The PDK used here is IHP SG13G2 with a modified .lib file: the timing, capacitance and power values were changed, while the .lef, .gds and wire RC files are unchanged. All results below are for the modified .lib, and differ from what the original PDK gives.

### src/rtl/ssd_pkg.sv
// Shared types, segment patterns and elaboration helpers
// for the seven-segment score display engine.
package ssd_pkg;

    // Active-low cathode patterns, bit order {a,b,c,d,e,f,g}.
    localparam logic [6:0] SEG_BLANK = 7'b1111111;
    localparam logic [6:0] SEG_DASH  = 7'b1111110;
    localparam logic [6:0] SEG_0     = 7'b0000001;
    localparam logic [6:0] SEG_1     = 7'b1001111;
    localparam logic [6:0] SEG_2     = 7'b0010010;
    localparam logic [6:0] SEG_3     = 7'b0000110;
    localparam logic [6:0] SEG_4     = 7'b1001100;
    localparam logic [6:0] SEG_5     = 7'b0100100;
    localparam logic [6:0] SEG_6     = 7'b0100000;
    localparam logic [6:0] SEG_7     = 7'b0001111;
    localparam logic [6:0] SEG_8     = 7'b0000000;
    localparam logic [6:0] SEG_9     = 7'b0000100;

    typedef enum logic [1:0] {
        IDLE  = 2'd0,
        SHIFT = 2'd1,
        LOAD  = 2'd2
    } conv_state_e;

    function automatic logic [63:0] pow10_m1(input int n);
        logic [63:0] p;
        p = 64'd1;
        for (int i = 0; i < n; i++) begin
            p = p * 64'd10;
        end
        return p - 64'd1;
    endfunction

    function automatic logic [6:0] seg_decode(input logic [3:0] d);
        logic [6:0] s;
        case (d)
            4'd0:    s = SEG_0;
            4'd1:    s = SEG_1;
            4'd2:    s = SEG_2;
            4'd3:    s = SEG_3;
            4'd4:    s = SEG_4;
            4'd5:    s = SEG_5;
            4'd6:    s = SEG_6;
            4'd7:    s = SEG_7;
            4'd8:    s = SEG_8;
            4'd9:    s = SEG_9;
            default: s = SEG_BLANK;
        endcase
        return s;
    endfunction

endpackage

### src/rtl/bin2bcd_seq.sv
// Sequential double-dabble converter with a one-deep,
// latest-wins pending slot for strobes arriving while busy.
module bin2bcd_seq
    import ssd_pkg::*;
#(
    parameter int SCORE_WIDTH = 10,
    parameter int NUM_DIGITS  = 4
) (
    input  logic                    clk,
    input  logic                    rst_n,
    input  logic [SCORE_WIDTH-1:0]  score_i,
    input  logic                    score_valid_i,
    output logic                    busy_o,
    output logic                    load_o,
    output logic [4*NUM_DIGITS-1:0] bcd_o,
    output logic                    ovf_o
);

    localparam int BW = 4 * NUM_DIGITS;
    localparam int CW = (SCORE_WIDTH > 1) ? $clog2(SCORE_WIDTH) : 1;
    localparam logic [63:0] MAXV = pow10_m1(NUM_DIGITS);

    conv_state_e            state_q;
    logic [SCORE_WIDTH-1:0] sh_q;
    logic [BW-1:0]          bcd_q;
    logic [CW-1:0]          cnt_q;
    logic                   ovf_q;
    logic                   pend_vld_q;
    logic [SCORE_WIDTH-1:0] pend_q;

    logic [BW-1:0]          adj_d;
    logic [SCORE_WIDTH-1:0] start_d;
    logic                   start_ovf_d;

    always_comb begin
        adj_d = bcd_q;
        for (int i = 0; i < NUM_DIGITS; i++) begin
            if (bcd_q[4*i +: 4] >= 4'd5) begin
                adj_d[4*i +: 4] = bcd_q[4*i +: 4] + 4'd3;
            end
        end
    end

    // A strobe in the LOAD cycle is newer than anything pending.
    always_comb begin
        start_d = score_i;
        if (state_q == LOAD && !score_valid_i) begin
            start_d = pend_q;
        end
        start_ovf_d = (64'(start_d) > MAXV);
    end

    always_ff @(posedge clk or negedge rst_n) begin
        if (!rst_n) begin
            state_q    <= IDLE;
            sh_q       <= '0;
            bcd_q      <= '0;
            cnt_q      <= '0;
            ovf_q      <= 1'b0;
            pend_vld_q <= 1'b0;
            pend_q     <= '0;
        end else begin
            unique case (state_q)
                IDLE: begin
                    if (score_valid_i) begin
                        sh_q    <= start_d;
                        bcd_q   <= '0;
                        cnt_q   <= CW'(SCORE_WIDTH - 1);
                        ovf_q   <= start_ovf_d;
                        state_q <= SHIFT;
                    end
                end
                SHIFT: begin
                    bcd_q <= {adj_d[BW-2:0], sh_q[SCORE_WIDTH-1]};
                    sh_q  <= sh_q << 1;
                    if (cnt_q == '0) begin
                        state_q <= LOAD;
                    end else begin
                        cnt_q <= cnt_q - 1'b1;
                    end
                    if (score_valid_i) begin
                        pend_vld_q <= 1'b1;
                        pend_q     <= score_i;
                    end
                end
                LOAD: begin
                    if (score_valid_i || pend_vld_q) begin
                        sh_q       <= start_d;
                        bcd_q      <= '0;
                        cnt_q      <= CW'(SCORE_WIDTH - 1);
                        ovf_q      <= start_ovf_d;
                        pend_vld_q <= 1'b0;
                        state_q    <= SHIFT;
                    end else begin
                        state_q <= IDLE;
                    end
                end
                default: state_q <= IDLE;
            endcase
        end
    end

    assign busy_o = (state_q != IDLE);
    assign load_o = (state_q == LOAD);
    assign bcd_o  = bcd_q;
    assign ovf_o  = ovf_q;

endmodule

### src/rtl/ssd_score_scanner.sv
// Score display engine: BCD conversion, display register and
// multiplexed active-low digit scan with blanking and overflow.
module ssd_score_scanner
    import ssd_pkg::*;
#(
    parameter int SCORE_WIDTH   = 10,
    parameter int NUM_DIGITS    = 4,
    parameter int SCAN_DIV_BITS = 18
) (
    input  logic                   clk_100MHz,
    input  logic                   reset_n,
    input  logic [SCORE_WIDTH-1:0] score,
    input  logic                   score_valid,
    input  logic                   blank_lz,
    input  logic [NUM_DIGITS-1:0]  dp_mask,
    output logic                   busy,
    output logic [NUM_DIGITS-1:0]  an,
    output logic [6:0]             seg,
    output logic                   dp
);

    localparam int BW   = 4 * NUM_DIGITS;
    localparam int IDXW = (NUM_DIGITS > 1) ? $clog2(NUM_DIGITS) : 1;
    localparam logic [NUM_DIGITS-1:0] ONE = NUM_DIGITS'(1);

    logic [BW-1:0]            conv_bcd;
    logic                     conv_ovf;
    logic                     conv_load;

    logic [BW-1:0]            disp_q;
    logic                     disp_ovf_q;
    logic [SCAN_DIV_BITS-1:0] presc_q;
    logic [IDXW-1:0]          idx_q;
    logic [NUM_DIGITS-1:0]    an_q;
    logic [6:0]               seg_q;
    logic                     dp_q;

    logic [IDXW-1:0]          idx_d;
    logic [NUM_DIGITS-1:0]    an_d;
    logic [6:0]               seg_d;
    logic                     dp_d;
    logic [NUM_DIGITS-1:0]    zero_above;
    logic                     run;
    logic [3:0]               digit;
    logic                     blank;

    bin2bcd_seq #(
        .SCORE_WIDTH (SCORE_WIDTH),
        .NUM_DIGITS  (NUM_DIGITS)
    ) u_conv (
        .clk           (clk_100MHz),
        .rst_n         (reset_n),
        .score_i       (score),
        .score_valid_i (score_valid),
        .busy_o        (busy),
        .load_o        (conv_load),
        .bcd_o         (conv_bcd),
        .ovf_o         (conv_ovf)
    );

    // zero_above[i]: digits i..NUM_DIGITS-1 are all zero.
    always_comb begin
        zero_above = '0;
        run        = 1'b1;
        for (int i = NUM_DIGITS - 1; i >= 0; i--) begin
            run           = run & (disp_q[4*i +: 4] == 4'd0);
            zero_above[i] = run;
        end
    end

    always_comb begin
        digit = disp_q[4*idx_q +: 4];
        blank = blank_lz && (idx_q != '0) && zero_above[idx_q];
        if (disp_ovf_q) begin
            seg_d = SEG_DASH;
        end else if (blank) begin
            seg_d = SEG_BLANK;
        end else begin
            seg_d = seg_decode(digit);
        end
        an_d  = ~(ONE << idx_q);
        dp_d  = ~dp_mask[idx_q];
        idx_d = (idx_q == IDXW'(NUM_DIGITS - 1)) ? '0 : idx_q + 1'b1;
    end

    always_ff @(posedge clk_100MHz or negedge reset_n) begin
        if (!reset_n) begin
            disp_q     <= '0;
            disp_ovf_q <= 1'b0;
            presc_q    <= '0;
            idx_q      <= '0;
            an_q       <= '1;
            seg_q      <= SEG_BLANK;
            dp_q       <= 1'b1;
        end else begin
            presc_q <= presc_q + 1'b1;
            if (&presc_q) begin
                idx_q <= idx_d;
            end
            if (conv_load) begin
                disp_q     <= conv_bcd;
                disp_ovf_q <= conv_ovf;
            end
            an_q  <= an_d;
            seg_q <= seg_d;
            dp_q  <= dp_d;
        end
    end

    assign an  = an_q;
    assign seg = seg_q;
    assign dp  = dp_q;

endmodule

### config.mk
export PLATFORM = ihp-sg13g2
export DESIGN_NAME = ssd_score_scanner
export DESIGN_NICKNAME = d
export VERILOG_FILES = /design/src/rtl/ssd_pkg.sv /design/src/rtl/bin2bcd_seq.sv /design/src/rtl/ssd_score_scanner.sv
export SDC_FILE = /design/constraint.sdc
export NUM_CORES = 1
export LEC_CHECK = 0
export CAP_MARGIN = 30
export CORE_MARGIN = 20
export CORE_UTILIZATION = 50
export CTS_CLUSTER_DIAMETER = 120
export DETAILED_ROUTE_END_ITERATION = 16
export DONT_BUFFER_PORTS = 1
export HOLD_SLACK_MARGIN = 0.05
export LIB_FILES = /design/modified/sg13g2_stdcell_typ_1p20V_25C.lib
export PLACE_DENSITY = 0.68
export RECOVER_POWER = 25
export SYNTH_ARGS = -nofsm -noshare
export SYNTH_HDL_FRONTEND = slang
export SYNTH_SLANG_ARGS = --single-unit
### constraint.sdc
create_clock -name clk_100MHz -period 1.7 [get_ports clk_100MHz]
set_input_delay 0.17 -clock clk_100MHz [delete_from_list [all_inputs] [get_ports clk_100MHz]]
set_output_delay 0.17 -clock clk_100MHz [all_outputs]
set_load 0.02 [all_outputs]
### ihp-sg13g2_excerpts/config.mk
# Some lines of ihp-sg13g2/config.mk
# The design's config.mk overrides what is set with ?=.
export DONT_USE_CELLS += \
sg13g2_lgcp_1 \
sg13g2_sighold \
sg13g2_slgcp_1 \
sg13g2_dfrbp_2
export MIN_ROUTING_LAYER    ?= Metal2
export MAX_ROUTING_LAYER    ?= Metal5
### ihp-sg13g2_excerpts/tech.lef
# Some lines of ihp-sg13g2/lef/sg13g2_tech.lef
LAYER Metal1
  TYPE ROUTING ;
  DIRECTION HORIZONTAL ;
  PITCH 0.42 ;
  WIDTH 0.16 ;
END Metal1
LAYER Metal2
  TYPE ROUTING ;
  DIRECTION VERTICAL ;
  PITCH 0.48 ;
  WIDTH 0.20 ;
END Metal2
LAYER Metal3
  TYPE ROUTING ;
  DIRECTION HORIZONTAL ;
  PITCH 0.42 ;
  WIDTH 0.20 ;
END Metal3
LAYER Metal4
  TYPE ROUTING ;
  DIRECTION VERTICAL ;
  PITCH 0.48 ;
  WIDTH 0.20 ;
END Metal4
LAYER Metal5
  TYPE ROUTING ;
  DIRECTION HORIZONTAL ;
  PITCH 0.42 ;
  WIDTH 0.20 ;
END Metal5
# Some lines of ihp-sg13g2/lef/sg13g2_stdcell.lef
SITE CoreSite
  CLASS CORE ;
  SIZE 0.48 BY 3.78 ;
END CoreSite
### ihp-sg13g2_excerpts/setRC.tcl
# Some lines of ihp-sg13g2/setRC.tcl
# Resistance in kohm and capacitance in pF, per um of wire. Final timing uses extracted values instead.
set_layer_rc -layer Metal2 -resistance 2.53519E-03 -capacitance 1.69121E-04
set_layer_rc -layer Metal3 -resistance 1.54329E-03 -capacitance 1.82832E-04
set_layer_rc -layer Metal4 -resistance 6.31424E-04 -capacitance 1.66454E-04
set_layer_rc -layer Metal5 -resistance 6.84051E-04 -capacitance 8.57431E-05
set_wire_rc -signal -resistance 2.07259E-03 -capacitance 1.73072E-04
set_wire_rc -clock -resistance 2.48603E-03 -capacitance 1.44812E-04
### ihp-sg13g2_excerpts/modified/cells.lib
/* Modified .lib (not the original IHP SG13G2 values) */
/* An excerpt, not the whole library; the values are the modified ones that the flow read. Cells:
   for some kinds of gate, the type with the most instances after synthesis of the first run. It
   also covers part of the worst setup path after synthesis of the first run. Delay tables are given
   for some arcs of that path, cut to the rows and columns near its slews and loads. Where several
   tables fit an arc's edges, the slowest sets its delay; tables that set no delay on this path are
   left out. The other tables are samples, cut to their first index points. Everything else is left
   out. */
/* /design/modified/sg13g2_stdcell_typ_1p20V_25C.lib (modified) */
library (sg13g2_stdcell_typ_1p20V_25C) {
  delay_model : table_lookup;
  capacitive_load_unit (1,pf);
  leakage_power_unit : "1pW";
  time_unit : "1ns";
  voltage_unit : "1V";
  input_threshold_pct_fall : 50;
  input_threshold_pct_rise : 50;
  nom_voltage : 1.2;
  output_threshold_pct_fall : 50;
  output_threshold_pct_rise : 50;
  slew_lower_threshold_pct_fall : 20;
  slew_lower_threshold_pct_rise : 20;
  slew_upper_threshold_pct_fall : 80;
  slew_upper_threshold_pct_rise : 80;
  power_lut_template (POWER_7x7ds1) {
    variable_1 : input_transition_time;
    variable_2 : total_output_net_capacitance;
  }
  lu_table_template (TIMING_DELAY_7x7ds1) {
    variable_1 : input_net_transition;
    variable_2 : total_output_net_capacitance;
  }
  power_lut_template (passive_POWER_7x1ds1) {
    variable_1 : input_transition_time;
  }
  cell (sg13g2_a21o_1) {
    area : 12.7008;
    pin (X) {
      direction : "output";
      function : "((A1*A2)+B1)";
      max_capacitance : 0.3;
      timing () {
        related_pin : "A2";
        timing_sense : positive_unate;
        timing_type : combinational;
        when : "!B1";
        cell_fall (TIMING_DELAY_7x7ds1) {
          index_1 ("0.0186, 0.0966");
          index_2 ("0.001, 0.0234, 0.039");
          values ( \
            "0.0955253, 0.156781, 0.191152", \
            "0.125214, 0.187095, 0.221407" \
          );
        }
      }
    }
    pin (A1) {
      direction : "input";
      capacitance : 0.00312522;
      rise_capacitance : 0.00311648;
      fall_capacitance : 0.00313397;
    }
    pin (A2) {
      direction : "input";
      capacitance : 0.00322844;
      rise_capacitance : 0.0032791;
      fall_capacitance : 0.00317777;
    }
    pin (B1) {
      direction : "input";
      capacitance : 0.00302637;
      rise_capacitance : 0.00310035;
      fall_capacitance : 0.00295241;
    }
  }
  cell (sg13g2_a221oi_1) {
    area : 14.5152;
    cell_leakage_power : 427.79;
    pin (Y) {
      direction : "output";
      function : "!((A1*A2)+(B1*B2)+C1)";
      max_capacitance : 0.3;
      timing () {
        related_pin : "B1";
        timing_sense : negative_unate;
        timing_type : combinational;
        when : "(A1 * !A2 * B2 * !C1)";
        cell_rise (TIMING_DELAY_7x7ds1) {
          index_1 ("0.0186, 0.0966");
          index_2 ("0.001, 0.0234");
          values ( \
            "0.0906638, 0.28142", \
            "0.116, 0.309652" \
          );
        }
      }
    }
    pin (A1) {
      direction : "input";
      capacitance : 0.00341153;
      rise_capacitance : 0.00338244;
      fall_capacitance : 0.00344063;
    }
    pin (A2) {
      direction : "input";
      capacitance : 0.00345284;
      rise_capacitance : 0.00350837;
      fall_capacitance : 0.00339732;
    }
    pin (B1) {
      direction : "input";
      capacitance : 0.00336321;
      rise_capacitance : 0.00335364;
      fall_capacitance : 0.00337278;
    }
    pin (B2) {
      direction : "input";
      capacitance : 0.00347368;
      rise_capacitance : 0.00354804;
      fall_capacitance : 0.00339933;
    }
    pin (C1) {
      direction : "input";
      capacitance : 0.00328429;
      rise_capacitance : 0.00337338;
      fall_capacitance : 0.00319519;
    }
  }
  cell (sg13g2_and4_1) {
    area : 14.5152;
    cell_leakage_power : 249.131;
    pin (X) {
      direction : "output";
      function : "(A*B*C*D)";
      max_capacitance : 0.3;
      timing () {
        related_pin : "A";
        timing_sense : positive_unate;
        timing_type : combinational;
        cell_rise (TIMING_DELAY_7x7ds1) {
          index_1 ("0.0186, 0.0966");
          index_2 ("0.001, 0.0234");
          values ( \
            "0.0910264, 0.15732", \
            "0.115088, 0.18193" \
          );
        }
      }
    }
    pin (A) {
      direction : "input";
      capacitance : 0.00300961;
      rise_capacitance : 0.00299263;
      fall_capacitance : 0.00302659;
    }
    pin (B) {
      direction : "input";
      capacitance : 0.00316965;
      rise_capacitance : 0.00321343;
      fall_capacitance : 0.00312586;
    }
    pin (C) {
      direction : "input";
      capacitance : 0.00316381;
      rise_capacitance : 0.00321941;
      fall_capacitance : 0.00310821;
    }
    pin (D) {
      direction : "input";
      capacitance : 0.00317392;
      rise_capacitance : 0.00324151;
      fall_capacitance : 0.00310632;
    }
  }
  cell (sg13g2_buf_1) {
    area : 7.2576;
    cell_leakage_power : 153.341;
    pin (X) {
      direction : "output";
      function : "A";
      max_capacitance : 0.3;
      timing () {
        related_pin : "A";
        timing_sense : positive_unate;
        timing_type : combinational;
        cell_rise (TIMING_DELAY_7x7ds1) {
          index_1 ("0.0186, 0.0966");
          index_2 ("0.001, 0.0234");
          values ( \
            "0.0492039, 0.114162", \
            "0.0821446, 0.147736" \
          );
        }
      }
    }
    pin (A) {
      direction : "input";
      capacitance : 0.00244446;
      rise_capacitance : 0.00247615;
      fall_capacitance : 0.00241277;
    }
  }
  cell (sg13g2_dfrbpq_1) {
    area : 48.9888;
    cell_leakage_power : 806.615;
    pin (Q) {
      direction : "output";
      function : "IQ";
      max_capacitance : 0.3;
      timing () {
        related_pin : "CLK";
        timing_sense : non_unate;
        timing_type : rising_edge;
        cell_rise (TIMING_DELAY_7x7ds1) {
          index_1 ("0.0186, 0.0966");
          index_2 ("0.0234, 0.039");
          values ( \
            "0.221556, 0.264872", \
            "0.259702, 0.303134" \
          );
        }
      }
    }
    pin (CLK) {
      direction : "input";
      capacitance : 0.00285277;
      rise_capacitance : 0.00305843;
      fall_capacitance : 0.00261283;
      internal_power () {
        rise_power (passive_POWER_7x1ds1) {
          index_1 ("0.0186, 0.0966, 0.174");
          values ( \
            "0.00994212, 0.00959445, 0.00961821" \
          );
        }
      }
    }
    pin (D) {
      direction : "input";
      capacitance : 0.00146221;
      rise_capacitance : 0.00145182;
      fall_capacitance : 0.00147261;
    }
    pin (RESET_B) {
      direction : "input";
      capacitance : 0.00523926;
      rise_capacitance : 0.00524949;
      fall_capacitance : 0.00523073;
    }
    ff (IQ,IQN) {
      clear : "RESET_B'";
      clocked_on : "CLK";
      next_state : "D";
    }
  }
  cell (sg13g2_inv_1) {
    area : 5.4432;
    cell_leakage_power : 89.4645;
    pin (Y) {
      direction : "output";
      function : "!(A)";
      max_capacitance : 0.3;
      timing () {
        related_pin : "A";
        timing_sense : negative_unate;
        timing_type : combinational;
        cell_rise (TIMING_DELAY_7x7ds1) {
          index_1 ("0.0186, 0.0966");
          index_2 ("0.001, 0.0234, 0.039");
          values ( \
            "0.0156292, 0.0645216, 0.0973841", \
            "0.0302734, 0.096808, 0.13098" \
          );
        }
      }
    }
    pin (A) {
      direction : "input";
      capacitance : 0.0031542;
      rise_capacitance : 0.00321112;
      fall_capacitance : 0.00309728;
    }
  }
  cell (sg13g2_mux2_1) {
    area : 18.144;
    cell_leakage_power : 610.921;
    pin (X) {
      direction : "output";
      function : "(!S*A0)+(S*A1)";
      max_capacitance : 0.3;
      internal_power () {
        related_pin : "S";
        rise_power (POWER_7x7ds1) {
          index_1 ("0.0186, 0.0966");
          index_2 ("0.001, 0.0234, 0.039");
          values ( \
            "0.00644451, 0.00671473, 0.00673426", \
            "0.00637966, 0.00663618, 0.00667764" \
          );
        }
      }
    }
    pin (A0) {
      direction : "input";
      capacitance : 0.00269713;
      rise_capacitance : 0.00273832;
      fall_capacitance : 0.00265594;
    }
    pin (A1) {
      direction : "input";
      capacitance : 0.00279807;
      rise_capacitance : 0.00283909;
      fall_capacitance : 0.00275705;
    }
    pin (S) {
      direction : "input";
      capacitance : 0.0048988;
      rise_capacitance : 0.00494369;
      fall_capacitance : 0.00485391;
    }
  }
  cell (sg13g2_mux4_1) {
    area : 38.1024;
    pin (X) {
      direction : "output";
      function : "(A0*(!S0*!S1))+(A1*(S0*!S1))+(A2*(!S0*S1))+(A3*(S0*S1))";
      max_capacitance : 0.3;
      timing () {
        related_pin : "S0";
        timing_sense : negative_unate;
        timing_type : combinational;
        when : "(A2 * !A3 * S1)";
        cell_fall (TIMING_DELAY_7x7ds1) {
          index_1 ("0.0966, 0.174");
          index_2 ("0.0234, 0.039");
          values ( \
            "0.346754, 0.391122", \
            "0.37444, 0.418326" \
          );
        }
      }
    }
    pin (A0) {
      direction : "input";
      capacitance : 0.00269893;
      rise_capacitance : 0.0027411;
      fall_capacitance : 0.00265675;
    }
    pin (A1) {
      direction : "input";
      capacitance : 0.00267695;
      rise_capacitance : 0.00271653;
      fall_capacitance : 0.00263737;
    }
    pin (A2) {
      direction : "input";
      capacitance : 0.00269762;
      rise_capacitance : 0.00273812;
      fall_capacitance : 0.00265712;
    }
    pin (A3) {
      direction : "input";
      capacitance : 0.00275753;
      rise_capacitance : 0.00279689;
      fall_capacitance : 0.00271815;
    }
    pin (S0) {
      direction : "input";
      capacitance : 0.00800132;
      rise_capacitance : 0.00953574;
      fall_capacitance : 0.00646689;
    }
    pin (S1) {
      direction : "input";
      capacitance : 0.00486751;
      rise_capacitance : 0.0049211;
      fall_capacitance : 0.00481392;
    }
  }
  cell (sg13g2_nand2_1) {
    area : 7.2576;
    cell_leakage_power : 122.681;
    pin (Y) {
      direction : "output";
      function : "!(A*B)";
      max_capacitance : 0.3;
    }
    pin (A) {
      direction : "input";
      capacitance : 0.0032611;
      rise_capacitance : 0.00330823;
      fall_capacitance : 0.00321397;
    }
    pin (B) {
      direction : "input";
      capacitance : 0.00336528;
      rise_capacitance : 0.00349851;
      fall_capacitance : 0.00323203;
    }
  }
  cell (sg13g2_nand2b_1) {
    area : 9.072;
    pin (Y) {
      direction : "output";
      function : "!(!A_N*B)";
      max_capacitance : 0.3;
      timing () {
        related_pin : "A_N";
        timing_sense : positive_unate;
        timing_type : combinational;
        cell_fall (TIMING_DELAY_7x7ds1) {
          index_1 ("0.0966, 0.174");
          index_2 ("0.001, 0.0234, 0.039");
          values ( \
            "0.104344, 0.210636, 0.281292", \
            "0.126324, 0.232943, 0.303601" \
          );
        }
      }
    }
    pin (A_N) {
      direction : "input";
      capacitance : 0.00253366;
      rise_capacitance : 0.00256747;
      fall_capacitance : 0.00249985;
    }
    pin (B) {
      direction : "input";
      capacitance : 0.00341867;
      rise_capacitance : 0.00355239;
      fall_capacitance : 0.00328496;
    }
  }
  cell (sg13g2_nor2_1) {
    area : 7.2576;
    cell_leakage_power : 178.286;
    pin (Y) {
      direction : "output";
      function : "!(A+B)";
      max_capacitance : 0.3;
      timing () {
        related_pin : "A";
        timing_sense : negative_unate;
        timing_type : combinational;
        cell_rise (TIMING_DELAY_7x7ds1) {
          index_1 ("0.0186, 0.0966, 0.174");
          index_2 ("0.001, 0.0234, 0.039");
          values ( \
            "0.0356557, 0.146979, 0.223292", \
            "0.055769, 0.173434, 0.250003", \
            "0.0666978, 0.196517, 0.274062" \
          );
        }
      }
    }
    pin (A) {
      direction : "input";
      capacitance : 0.00374004;
      rise_capacitance : 0.00370498;
      fall_capacitance : 0.00377509;
    }
    pin (B) {
      direction : "input";
      capacitance : 0.00359044;
      rise_capacitance : 0.00368111;
      fall_capacitance : 0.00349977;
    }
  }
  cell (sg13g2_o21ai_1) {
    area : 9.072;
    cell_leakage_power : 309.002;
    pin (Y) {
      direction : "output";
      function : "!((A1+A2)*B1)";
      max_capacitance : 0.3;
      timing () {
        related_pin : "A1";
        timing_sense : negative_unate;
        timing_type : combinational;
        cell_rise (TIMING_DELAY_7x7ds1) {
          index_1 ("0.0186, 0.0966");
          index_2 ("0.001, 0.0234");
          values ( \
            "0.0594889, 0.199028", \
            "0.08486, 0.227868" \
          );
        }
      }
      internal_power () {
        related_pin : "B1";
        rise_power (POWER_7x7ds1) {
          index_1 ("0.0186, 0.0966, 0.174");
          index_2 ("0.001, 0.0234");
          values ( \
            "0.00110473, 0.00143974", \
            "0.00100468, 0.00128577", \
            "0.00110141, 0.00119141" \
          );
        }
      }
    }
    pin (A1) {
      direction : "input";
      capacitance : 0.00300068;
      rise_capacitance : 0.00308312;
      fall_capacitance : 0.00291824;
    }
    pin (A2) {
      direction : "input";
      capacitance : 0.00297313;
      rise_capacitance : 0.00313951;
      fall_capacitance : 0.00280676;
    }
    pin (B1) {
      direction : "input";
      capacitance : 0.00285657;
      rise_capacitance : 0.00293666;
      fall_capacitance : 0.00277648;
    }
  }
  cell (sg13g2_or3_1) {
    area : 12.7008;
    cell_leakage_power : 213.365;
    pin (X) {
      direction : "output";
      function : "(A+B+C)";
      max_capacitance : 0.3;
      timing () {
        related_pin : "A";
        timing_sense : positive_unate;
        timing_type : combinational;
        cell_rise (TIMING_DELAY_7x7ds1) {
          index_1 ("0.0186, 0.0966");
          index_2 ("0.001, 0.0234");
          values ( \
            "0.0426072, 0.08725", \
            "0.0695917, 0.114495" \
          );
        }
      }
    }
    pin (A) {
      direction : "input";
      capacitance : 0.00321685;
      rise_capacitance : 0.00322996;
      fall_capacitance : 0.00320374;
    }
    pin (B) {
      direction : "input";
      capacitance : 0.00313426;
      rise_capacitance : 0.00317983;
      fall_capacitance : 0.00308869;
    }
    pin (C) {
      direction : "input";
      capacitance : 0.00297982;
      rise_capacitance : 0.00309924;
      fall_capacitance : 0.00286041;
    }
  }
  cell (sg13g2_xnor2_1) {
    area : 14.5152;
    cell_leakage_power : 301.889;
    pin (Y) {
      direction : "output";
      function : "!(A^B)";
      max_capacitance : 0.3;
      timing () {
        related_pin : "A";
        timing_sense : non_unate;
        timing_type : combinational;
        cell_rise (TIMING_DELAY_7x7ds1) {
          index_1 ("0.0186, 0.0966");
          index_2 ("0.001, 0.0234");
          values ( \
            "0.0473246, 0.162181", \
            "0.0712859, 0.190167" \
          );
        }
      }
    }
    pin (A) {
      direction : "input";
      capacitance : 0.00612775;
      rise_capacitance : 0.00616393;
      fall_capacitance : 0.00609157;
    }
    pin (B) {
      direction : "input";
      capacitance : 0.00554626;
      rise_capacitance : 0.00556947;
      fall_capacitance : 0.00552304;
    }
  }
}
The following results are with the modified .lib, not the original.
### The excerpt's cells in the synthesized netlist of the first run

Cells by type
* dfrbpq_1: count 91, area 4458.0 sq um
* o21ai_1: count 43, area 390.1 sq um
* nor2_1: count 28, area 203.2 sq um
* inv_1: count 27, area 147.0 sq um
* mux2_1: count 26, area 471.7 sq um
* nand2_1: count 20, area 145.2 sq um
* xnor2_1: count 15, area 217.7 sq um
* a221oi_1: count 11, area 159.7 sq um
* a21o_1: count 10, area 127.0 sq um
* nand2b_1: count 9, area 81.6 sq um
* buf_1: count 9, area 65.3 sq um
* or3_1: count 8, area 101.6 sq um
* mux4_1: count 5, area 190.5 sq um
* and4_1: count 3, area 43.5 sq um
* other types (17): count 80, area 872.6 sq um
* all cells: count 385, area 7674.8 sq um

### Worst setup path after synthesis of the first run, arc by arc

No wires, ideal clock.

* path kind: flip-flop to flip-flop
* clock arrival at the launching flip-flop: 0.0000 ns

Arcs
* dfrbpq_1: arc CLK -> Q, edges rise -> rise, slew at the input 0.0000 ns, fanout 3, output load 0.0285 pF, cell delay 0.2266 ns
* mux4_1: arc S0 -> X, edges rise -> fall, slew at the input 0.1235 ns, fanout 7, output load 0.0245 pF, cell delay 0.3595 ns
* nand2b_1: arc A_N -> Y, edges fall -> fall, slew at the input 0.1145 ns, fanout 2, output load 0.0066 pF, cell delay 0.1362 ns
* a21o_1: arc A2 -> X, edges fall -> fall, slew at the input 0.0629 ns, fanout 1, output load 0.0034 pF, cell delay 0.1189 ns
* a221oi_1: arc B1 -> Y, edges fall -> rise, slew at the input 0.0277 ns, fanout 1, output load 0.0014 pF, cell delay 0.0975 ns

* arrival time: 0.9387 ns
* data required time: 1.5633 ns
* setup slack: 0.6246 ns

The following results are with the modified .lib, not the original.
==> results.toml, run 1 <==
[detailed_routing]
vias = 2874
viasPerCell = 6.75
remaining_drc_errors = 0
first_pass_iters = 4
drt_iter0_markers = 136
ant_nets = 0
wl_per_cell_um = 25.8
routed_wl_um = 11000

[critical_path]
start_kind = "input port"
crit_end = "u_conv.bcd_o[3]"
cp.required_ns = 1.74
path_class = "in2async"
critPathBufInv = 3
slowest_stage = "dlygate4sd3_1"
cp_common_cell = "dlygate4sd3_1"
crit_path_max_incr_delay_ns = 0.82
arrival_ns = 1.54
cp-end-kind = "asynchronous set/reset pin"
rr_endpoint = "dp"
crit_path_start = "reset_n"
r2r_start = "idx_q[1]"
path_cells = "dlygate4sd3_1 -> buf_16 -> dlygate4sd3_1"
crit_fanout = 26
path_delay_family = "buffers and inverters"
reg2reg_slack_ns = 0.40
worstSetupPathDepth = 3
rr_worst_depth = 3

[cells_and_area]
layout.nets = 441
n_fill_cell = 761
n_antenna_cell = 0
final_cells = 426
post-route-util_pct = 56.0
synthToLayoutAreaGrowth_pct = 8.94
final_layout_size_suffix_gt1_share_pct = 5.40
stdcell_area_sq_um = 8360

[sta]
fin_crit_ns = 1.50
finalSetupTns_ns = 0
fmax_mhz = 667
max_slew_margin_pct = 73.7
worst_slew_pin_slew_ns = 0.658
fin_crit_sh_pct = 88.2
setup_viol = 0
grt_setup_unrepaired = "false"
finClkSkew_ns = 0.00610
hold_viol = 0
drv_slew = 0
drv_fanout = 4

[power]
ir_drop_mv = 8.54
switching_share_pct = 27.4
p_sw_w = 0.00170
p_seq_share_pct = 60.6
power_frac_clock_pct = 17.0
powerDensity_nw_per_um2 = 740
p_comb_share_pct = 22.4
power.internal_w = 0.00449
p_leak_nw = 879

[logic_synthesis]
syn_area_sq_um = 7670
syn_area_per_cell_sq_um = 19.9
ys_warn_count = 1
synthFlopType = "dfrbpq_1"
yosys.area.top_type = "dfrbpq_1"
synth.ff_latch_count = 91
ys_types = 31
syn_inst = 385
ys_seq_area_share_pct = 58.1
syn_nets = 403
yosysTopAreaCellShare_pct = 58.1
synth.area.top_cells = "dfrbpq_1 (58%), mux2_1 (6.1%), o21ai_1 (5.1%), xnor2_1 (2.8%), nor2_1 (2.6%)"

[clocking]
clk_latency_ns = 0.34
clk_pin_slew_worst_paths_ns = 0.04
cts_buffers = 17
clock_sinks = 91
clk_path_buf_depth = 2
cts_tree = "done"
ctsResizeCount = 0
cts_root_buf = "buf_4"
cts_max_level = 4

[run_status]
violations = "fanout limit"
outcome = "finished, violations left"

[floorplan]
start_util_pct = 51.4
core_sq_um = 14900
row_count = 32
dieHeight_um = 164
die_w_um = 164
die_area_sq_um = 26900
nWellTaps = 0
num_io_pins = 31

[place]
gp_congestion = 0.483
placedCellCount = 385
port_buffers = 0
post-dp-hpwl_um = 7470
placed_area_sq_um = 7620

[global_route]
grt_pass1_vias = 2969
antenna_found_initial = 0
grtUsageTotal_pct = 5.77
grt_max_degree = 92
grt-ovfl-total = 0
grt_pass1_wl_um = 17900

[run]
cap_violations = 0

[worst_hold_path]
hold_class = "in2reg"
power groups by stage:
stage                     logic, W  clock network [W]  registers (W)
after floorplan            0.00108                  0        0.00369
after global placement     0.00130                  0        0.00377
after detailed placement   0.00133                  0        0.00378
after CTS                  0.00136            0.00108        0.00375
after global routing       0.00157            0.00115        0.00381
final                      0.00138            0.00105        0.00375
what timing repair did:
| item | 4_1_cts | 5_1_grt |
|---|---|---|
| hold buffers | 14 | 4 |
| setup buffers | 0 | 0 |
| hold endpoints to repair | 113 | 49 |
routing by layer:
layer | part of all wire (%) | wire, um | track usage [%]
Metal5 | 0 | 0 | 0
Metal4 | 1.5 | 163 | 0
Metal3 | 46 | 5090 | 9.65
Metal2 | 52 | 5750 | 13.9
sequential cells by signal, indices dropped and copies added (netlist names):
register and cells:
an 4, disp_q 16, dp 1, idx_q 2, presc_q 18, seg 7, u_conv.bcd_o 16, u_conv.cnt_q 4
u_conv.pend_q 10, u_conv.pend_vld_q 1, u_conv.sh_q 10, u_conv.state_q 2
cell usage in the layout, fill, tap and decap left out, types with 9 or more instances in the layout:
cell / count
nand3_1: 13
xnor2_1: 15
nand2b_1: 9
nand2_1: 20
dfrbpq_1: 91
mux2_1: 26
inv_1: 32
buf_1: 17
nor2_1: 28
a21oi_1: 10
a221oi_1: 11
o21ai_1: 43
a21o_1: 10
dlygate4sd3_1: 16
xor2_1: 9
buf_8: 16
nor3_1: 10
tightest hold or removal path: stages:
cell      delay [ns]
or3_1           0.09
o21ai_1         0.04
a221oi_1        0.06
layout make-up:
type	count	area, sq um	area share [%]
Sequential cell	91	4460	53.3
Multi-Input combinational cell	251	2900	34.7
Timing Repair Buffer	35	439	5.25
Clock buffer	17	392	4.69
Inverter	27	147	1.76
Clock inverter	5	27.2	0.326
worst min path at each step:
stage | end | slack [ns] | cells past startpoint | from
after floorplan | presc_q[12] | 0.25 | 1 | presc_q[12]
after global placement | presc_q[12] | 0.26 | 1 | presc_q[12]
after detailed placement | presc_q[17] | 0.27 | 1 | presc_q[17]
after CTS | u_conv.cnt_q[3] | -0.02 | 0 | reset_n
after global routing | u_conv.sh_q[6] | 0.06 | 3 | score_valid
final | u_conv.sh_q[8] | 0.05 | 3 | score_valid
cell families after synthesis:
| family | share of synthesized area [%] |
|---|---|
| compound gates | 10.4 |
| xor+xnor | 4.54 |
| buf+inv | 4.16 |
| flops | 58.1 |
| mux | 8.63 |
| simple gates | 14.2 |
through the flow:
step                      hold slack (ns)  worst slack, ns  power, W
after global placement              0.261            0.418   0.00507
after global routing               0.0643            0.131   0.00653
after detailed placement            0.266            0.404   0.00511
after floorplan                     0.251            0.625   0.00476
final                              0.0537            0.201   0.00619
after CTS                         -0.0223            0.412   0.00619
Yosys cell counts (all sizes together), types with 10 or more instances:
cell type  instances
nor2              29
a21oi             10
nand3             13
buf               16
inv               27
xnor2             15
dfrbpq            91
a21o              10
nor3              10
mux2              26
o21ai             43
a221oi            11
nand2             20
Note: power is estimated with default switching activity, not from simulation.
==> inputs of run 2 (changes only) <==
--- a/config.mk
+++ b/config.mk
@@ -7,13 +7,12 @@
 export LEC_CHECK = 0
 export CAP_MARGIN = 30
 export CORE_MARGIN = 20
-export CORE_UTILIZATION = 50
+export CORE_UTILIZATION = 25
 export CTS_CLUSTER_DIAMETER = 120
 export DETAILED_ROUTE_END_ITERATION = 16
 export DONT_BUFFER_PORTS = 1
 export HOLD_SLACK_MARGIN = 0.05
 export LIB_FILES = /design/modified/sg13g2_stdcell_typ_1p20V_25C.lib
-export PLACE_DENSITY = 0.68
 export RECOVER_POWER = 25
 export SYNTH_ARGS = -nofsm -noshare
 export SYNTH_HDL_FRONTEND = slang
The following results are with the modified .lib, not the original.
==> run 2 against run 1 <==
The flow finishes with violations (hold timing, fanout limit); cell area rose by 3.2%; sequential share of layout area fell by 1.6 points; clock-buffer cell count unchanged; wire length up 2.9%; non-clock buffer count decreased by 5; clock skew about the same; critical endpoint is now u_conv.sh_q[0].
==> results.toml, run 2 (synthesis gave the netlist of run 1 again) <==
[cells_and_area]
largest_reg_flops = 18
largest_register = "presc_q"
final_cell_mix = "dfrbpq_1 (91), o21ai_1 (43), inv_1 (32)"
layout_commonest_cell = "dfrbpq_1"
final_layout_size_suffix_gt1_share_pct = 5.23
layout.nets = 436
synthToLayoutAreaGrowth_pct = 12.4
n_antenna_cell = 0

[global_route]
grtUsageTotal_pct = 3.42
grt_max_degree = 85
grt_pass1_vias = 2899
grt-ovfl-total = 0
grt_pass1_wl_um = 18300
antenna_found_initial = 0

[place]
port_buffers = 0
post-dp-hpwl_um = 8070
pre_cts_slack_ns = 0.438
gp_congestion = 0.486

[clocking]
clock_sinks = 91
cts_tree = "done"
clk_path_buf_depth = 2
cts_buffers = 17
clk_pin_slew_worst_paths_ns = 0.03
clk_latency_ns = 0.30
cts_root_buf = "buf_8"
cts_max_level = 4

[sta]
hold_viol = 6
fmax_mhz = 705
worst_slew_pin_slew_ns = 0.323
max_slew_margin_pct = 87.1
drv_slew = 0
finClkSkew_ns = 0.00660
grt_setup_unrepaired = "false"
fin_crit_ns = 1.42
drv_fanout = 1
setup_slack_ns = 0.282
setup_viol = 0
fin_crit_sh_pct = 83.4
hold_ws_ns = -0.0109
finalSetupTns_ns = 0

[critical_path]
start_kind = "register"
r2r_start = "u_conv.state_q[0]"
crit_fanout = 8
rr_worst_depth = 5
cp.required_ns = 1.88
cp-end-kind = "register"
rr_endpoint = "u_conv.sh_q[0]"
path_class = "reg2reg"
reg2reg_slack_ns = 0.28
arrival_ns = 1.60

[detailed_routing]
viasPerCell = 6.69
first_pass_iters = 4
routed_wl_um = 11300
drt_iter0_markers = 104
wl_per_cell_um = 26.9
remaining_drc_errors = 0
ant_nets = 0
vias = 2815

[power]
powerDensity_nw_per_um2 = 789
p_leak_nw = 2650
ir_drop_mv = 4.93

[floorplan]
row_count = 45
die_w_um = 215
nWellTaps = 0
core_sq_um = 29700
num_io_pins = 31
dieHeight_um = 215
die_area_sq_um = 46300
start_util_pct = 25.8

[run_status]
outcome = "finished, violations left"
violations = "hold timing, fanout limit"

[run]
cap_violations = 0

[worst_hold_path]
hold_class = "in2async"
## run 2: cell type report
type	instances	area, sq um
fillers	1901	21100
repair buffers	30	347
inverters	27	147
flip-flops and latches	91	4460
clock buffers	17	749
clock inverters	5	27.2
multi-input cells	251	2900
## run 2: worst max-delay path by stage
stage	end	slack, ns	from	depth (start not counted)
floorplan	seg[1]	0.62	idx_q[1]	4
global placement	u_conv.sh_q[8]	0.50	u_conv.state_q[1]	5
detailed placement	u_conv.bcd_o[15]	0.44	u_conv.state_q[0]	6
CTS	u_conv.sh_q[0]	0.26	u_conv.state_q[0]	5
global route	u_conv.sh_q[0]	0.15	u_conv.state_q[0]	5
finish	u_conv.sh_q[0]	0.28	u_conv.state_q[0]	5
## run 2: what timing repair did
action                    4_1_cts  5_1_grt
resized for setup               0        0
setup buffers                   0        0
hold buffers                   14        0
hold endpoints to repair       24        0
## run 2: worst max-delay path, cell delays in order (launching register included)
cell           delay, ns
dfrbpq_1            0.25
nand2b_1            0.27
o21ai_1             0.22
nand3_1             0.15
o21ai_1             0.05
dlygate4sd3_1       0.37
## run 2: where the power goes
| group | internal (W) | switching, W |
|---|---|---|
| Clock | 0.00101 | 0.000670 |
| Sequential | 0.00344 | 0.000320 |
| Combinational | 0.000535 | 0.000831 |
| Total | 0.00498 | 0.00182 |
## run 2: layer usage
layer   GRT usage (%)  vias up  share of wire [%]  wire, um
Metal3           5.90       32                 47      5350
Metal2           7.98     1297                 52      5890
Metal4              0        0               0.72        82
Metal5              0        -                  0         0
Metal1              -     1486                  -         -
## run 2: stage by stage
| stage | cells | util (%) | cell area [sq um] | power, W |
|---|---|---|---|---|
| after floorplan | 385 | - | 7670 | 0.00476 |
| after global placement | 385 | 25.6 | 7620 | 0.00507 |
| after detailed placement | 385 | 25.6 | 7620 | 0.00514 |
| after CTS | 421 | 29.0 | 8630 | 0.00685 |
| after global routing | 421 | 29.0 | 8630 | 0.00715 |
| final | 421 | 29.0 | 8630 | 0.00680 |
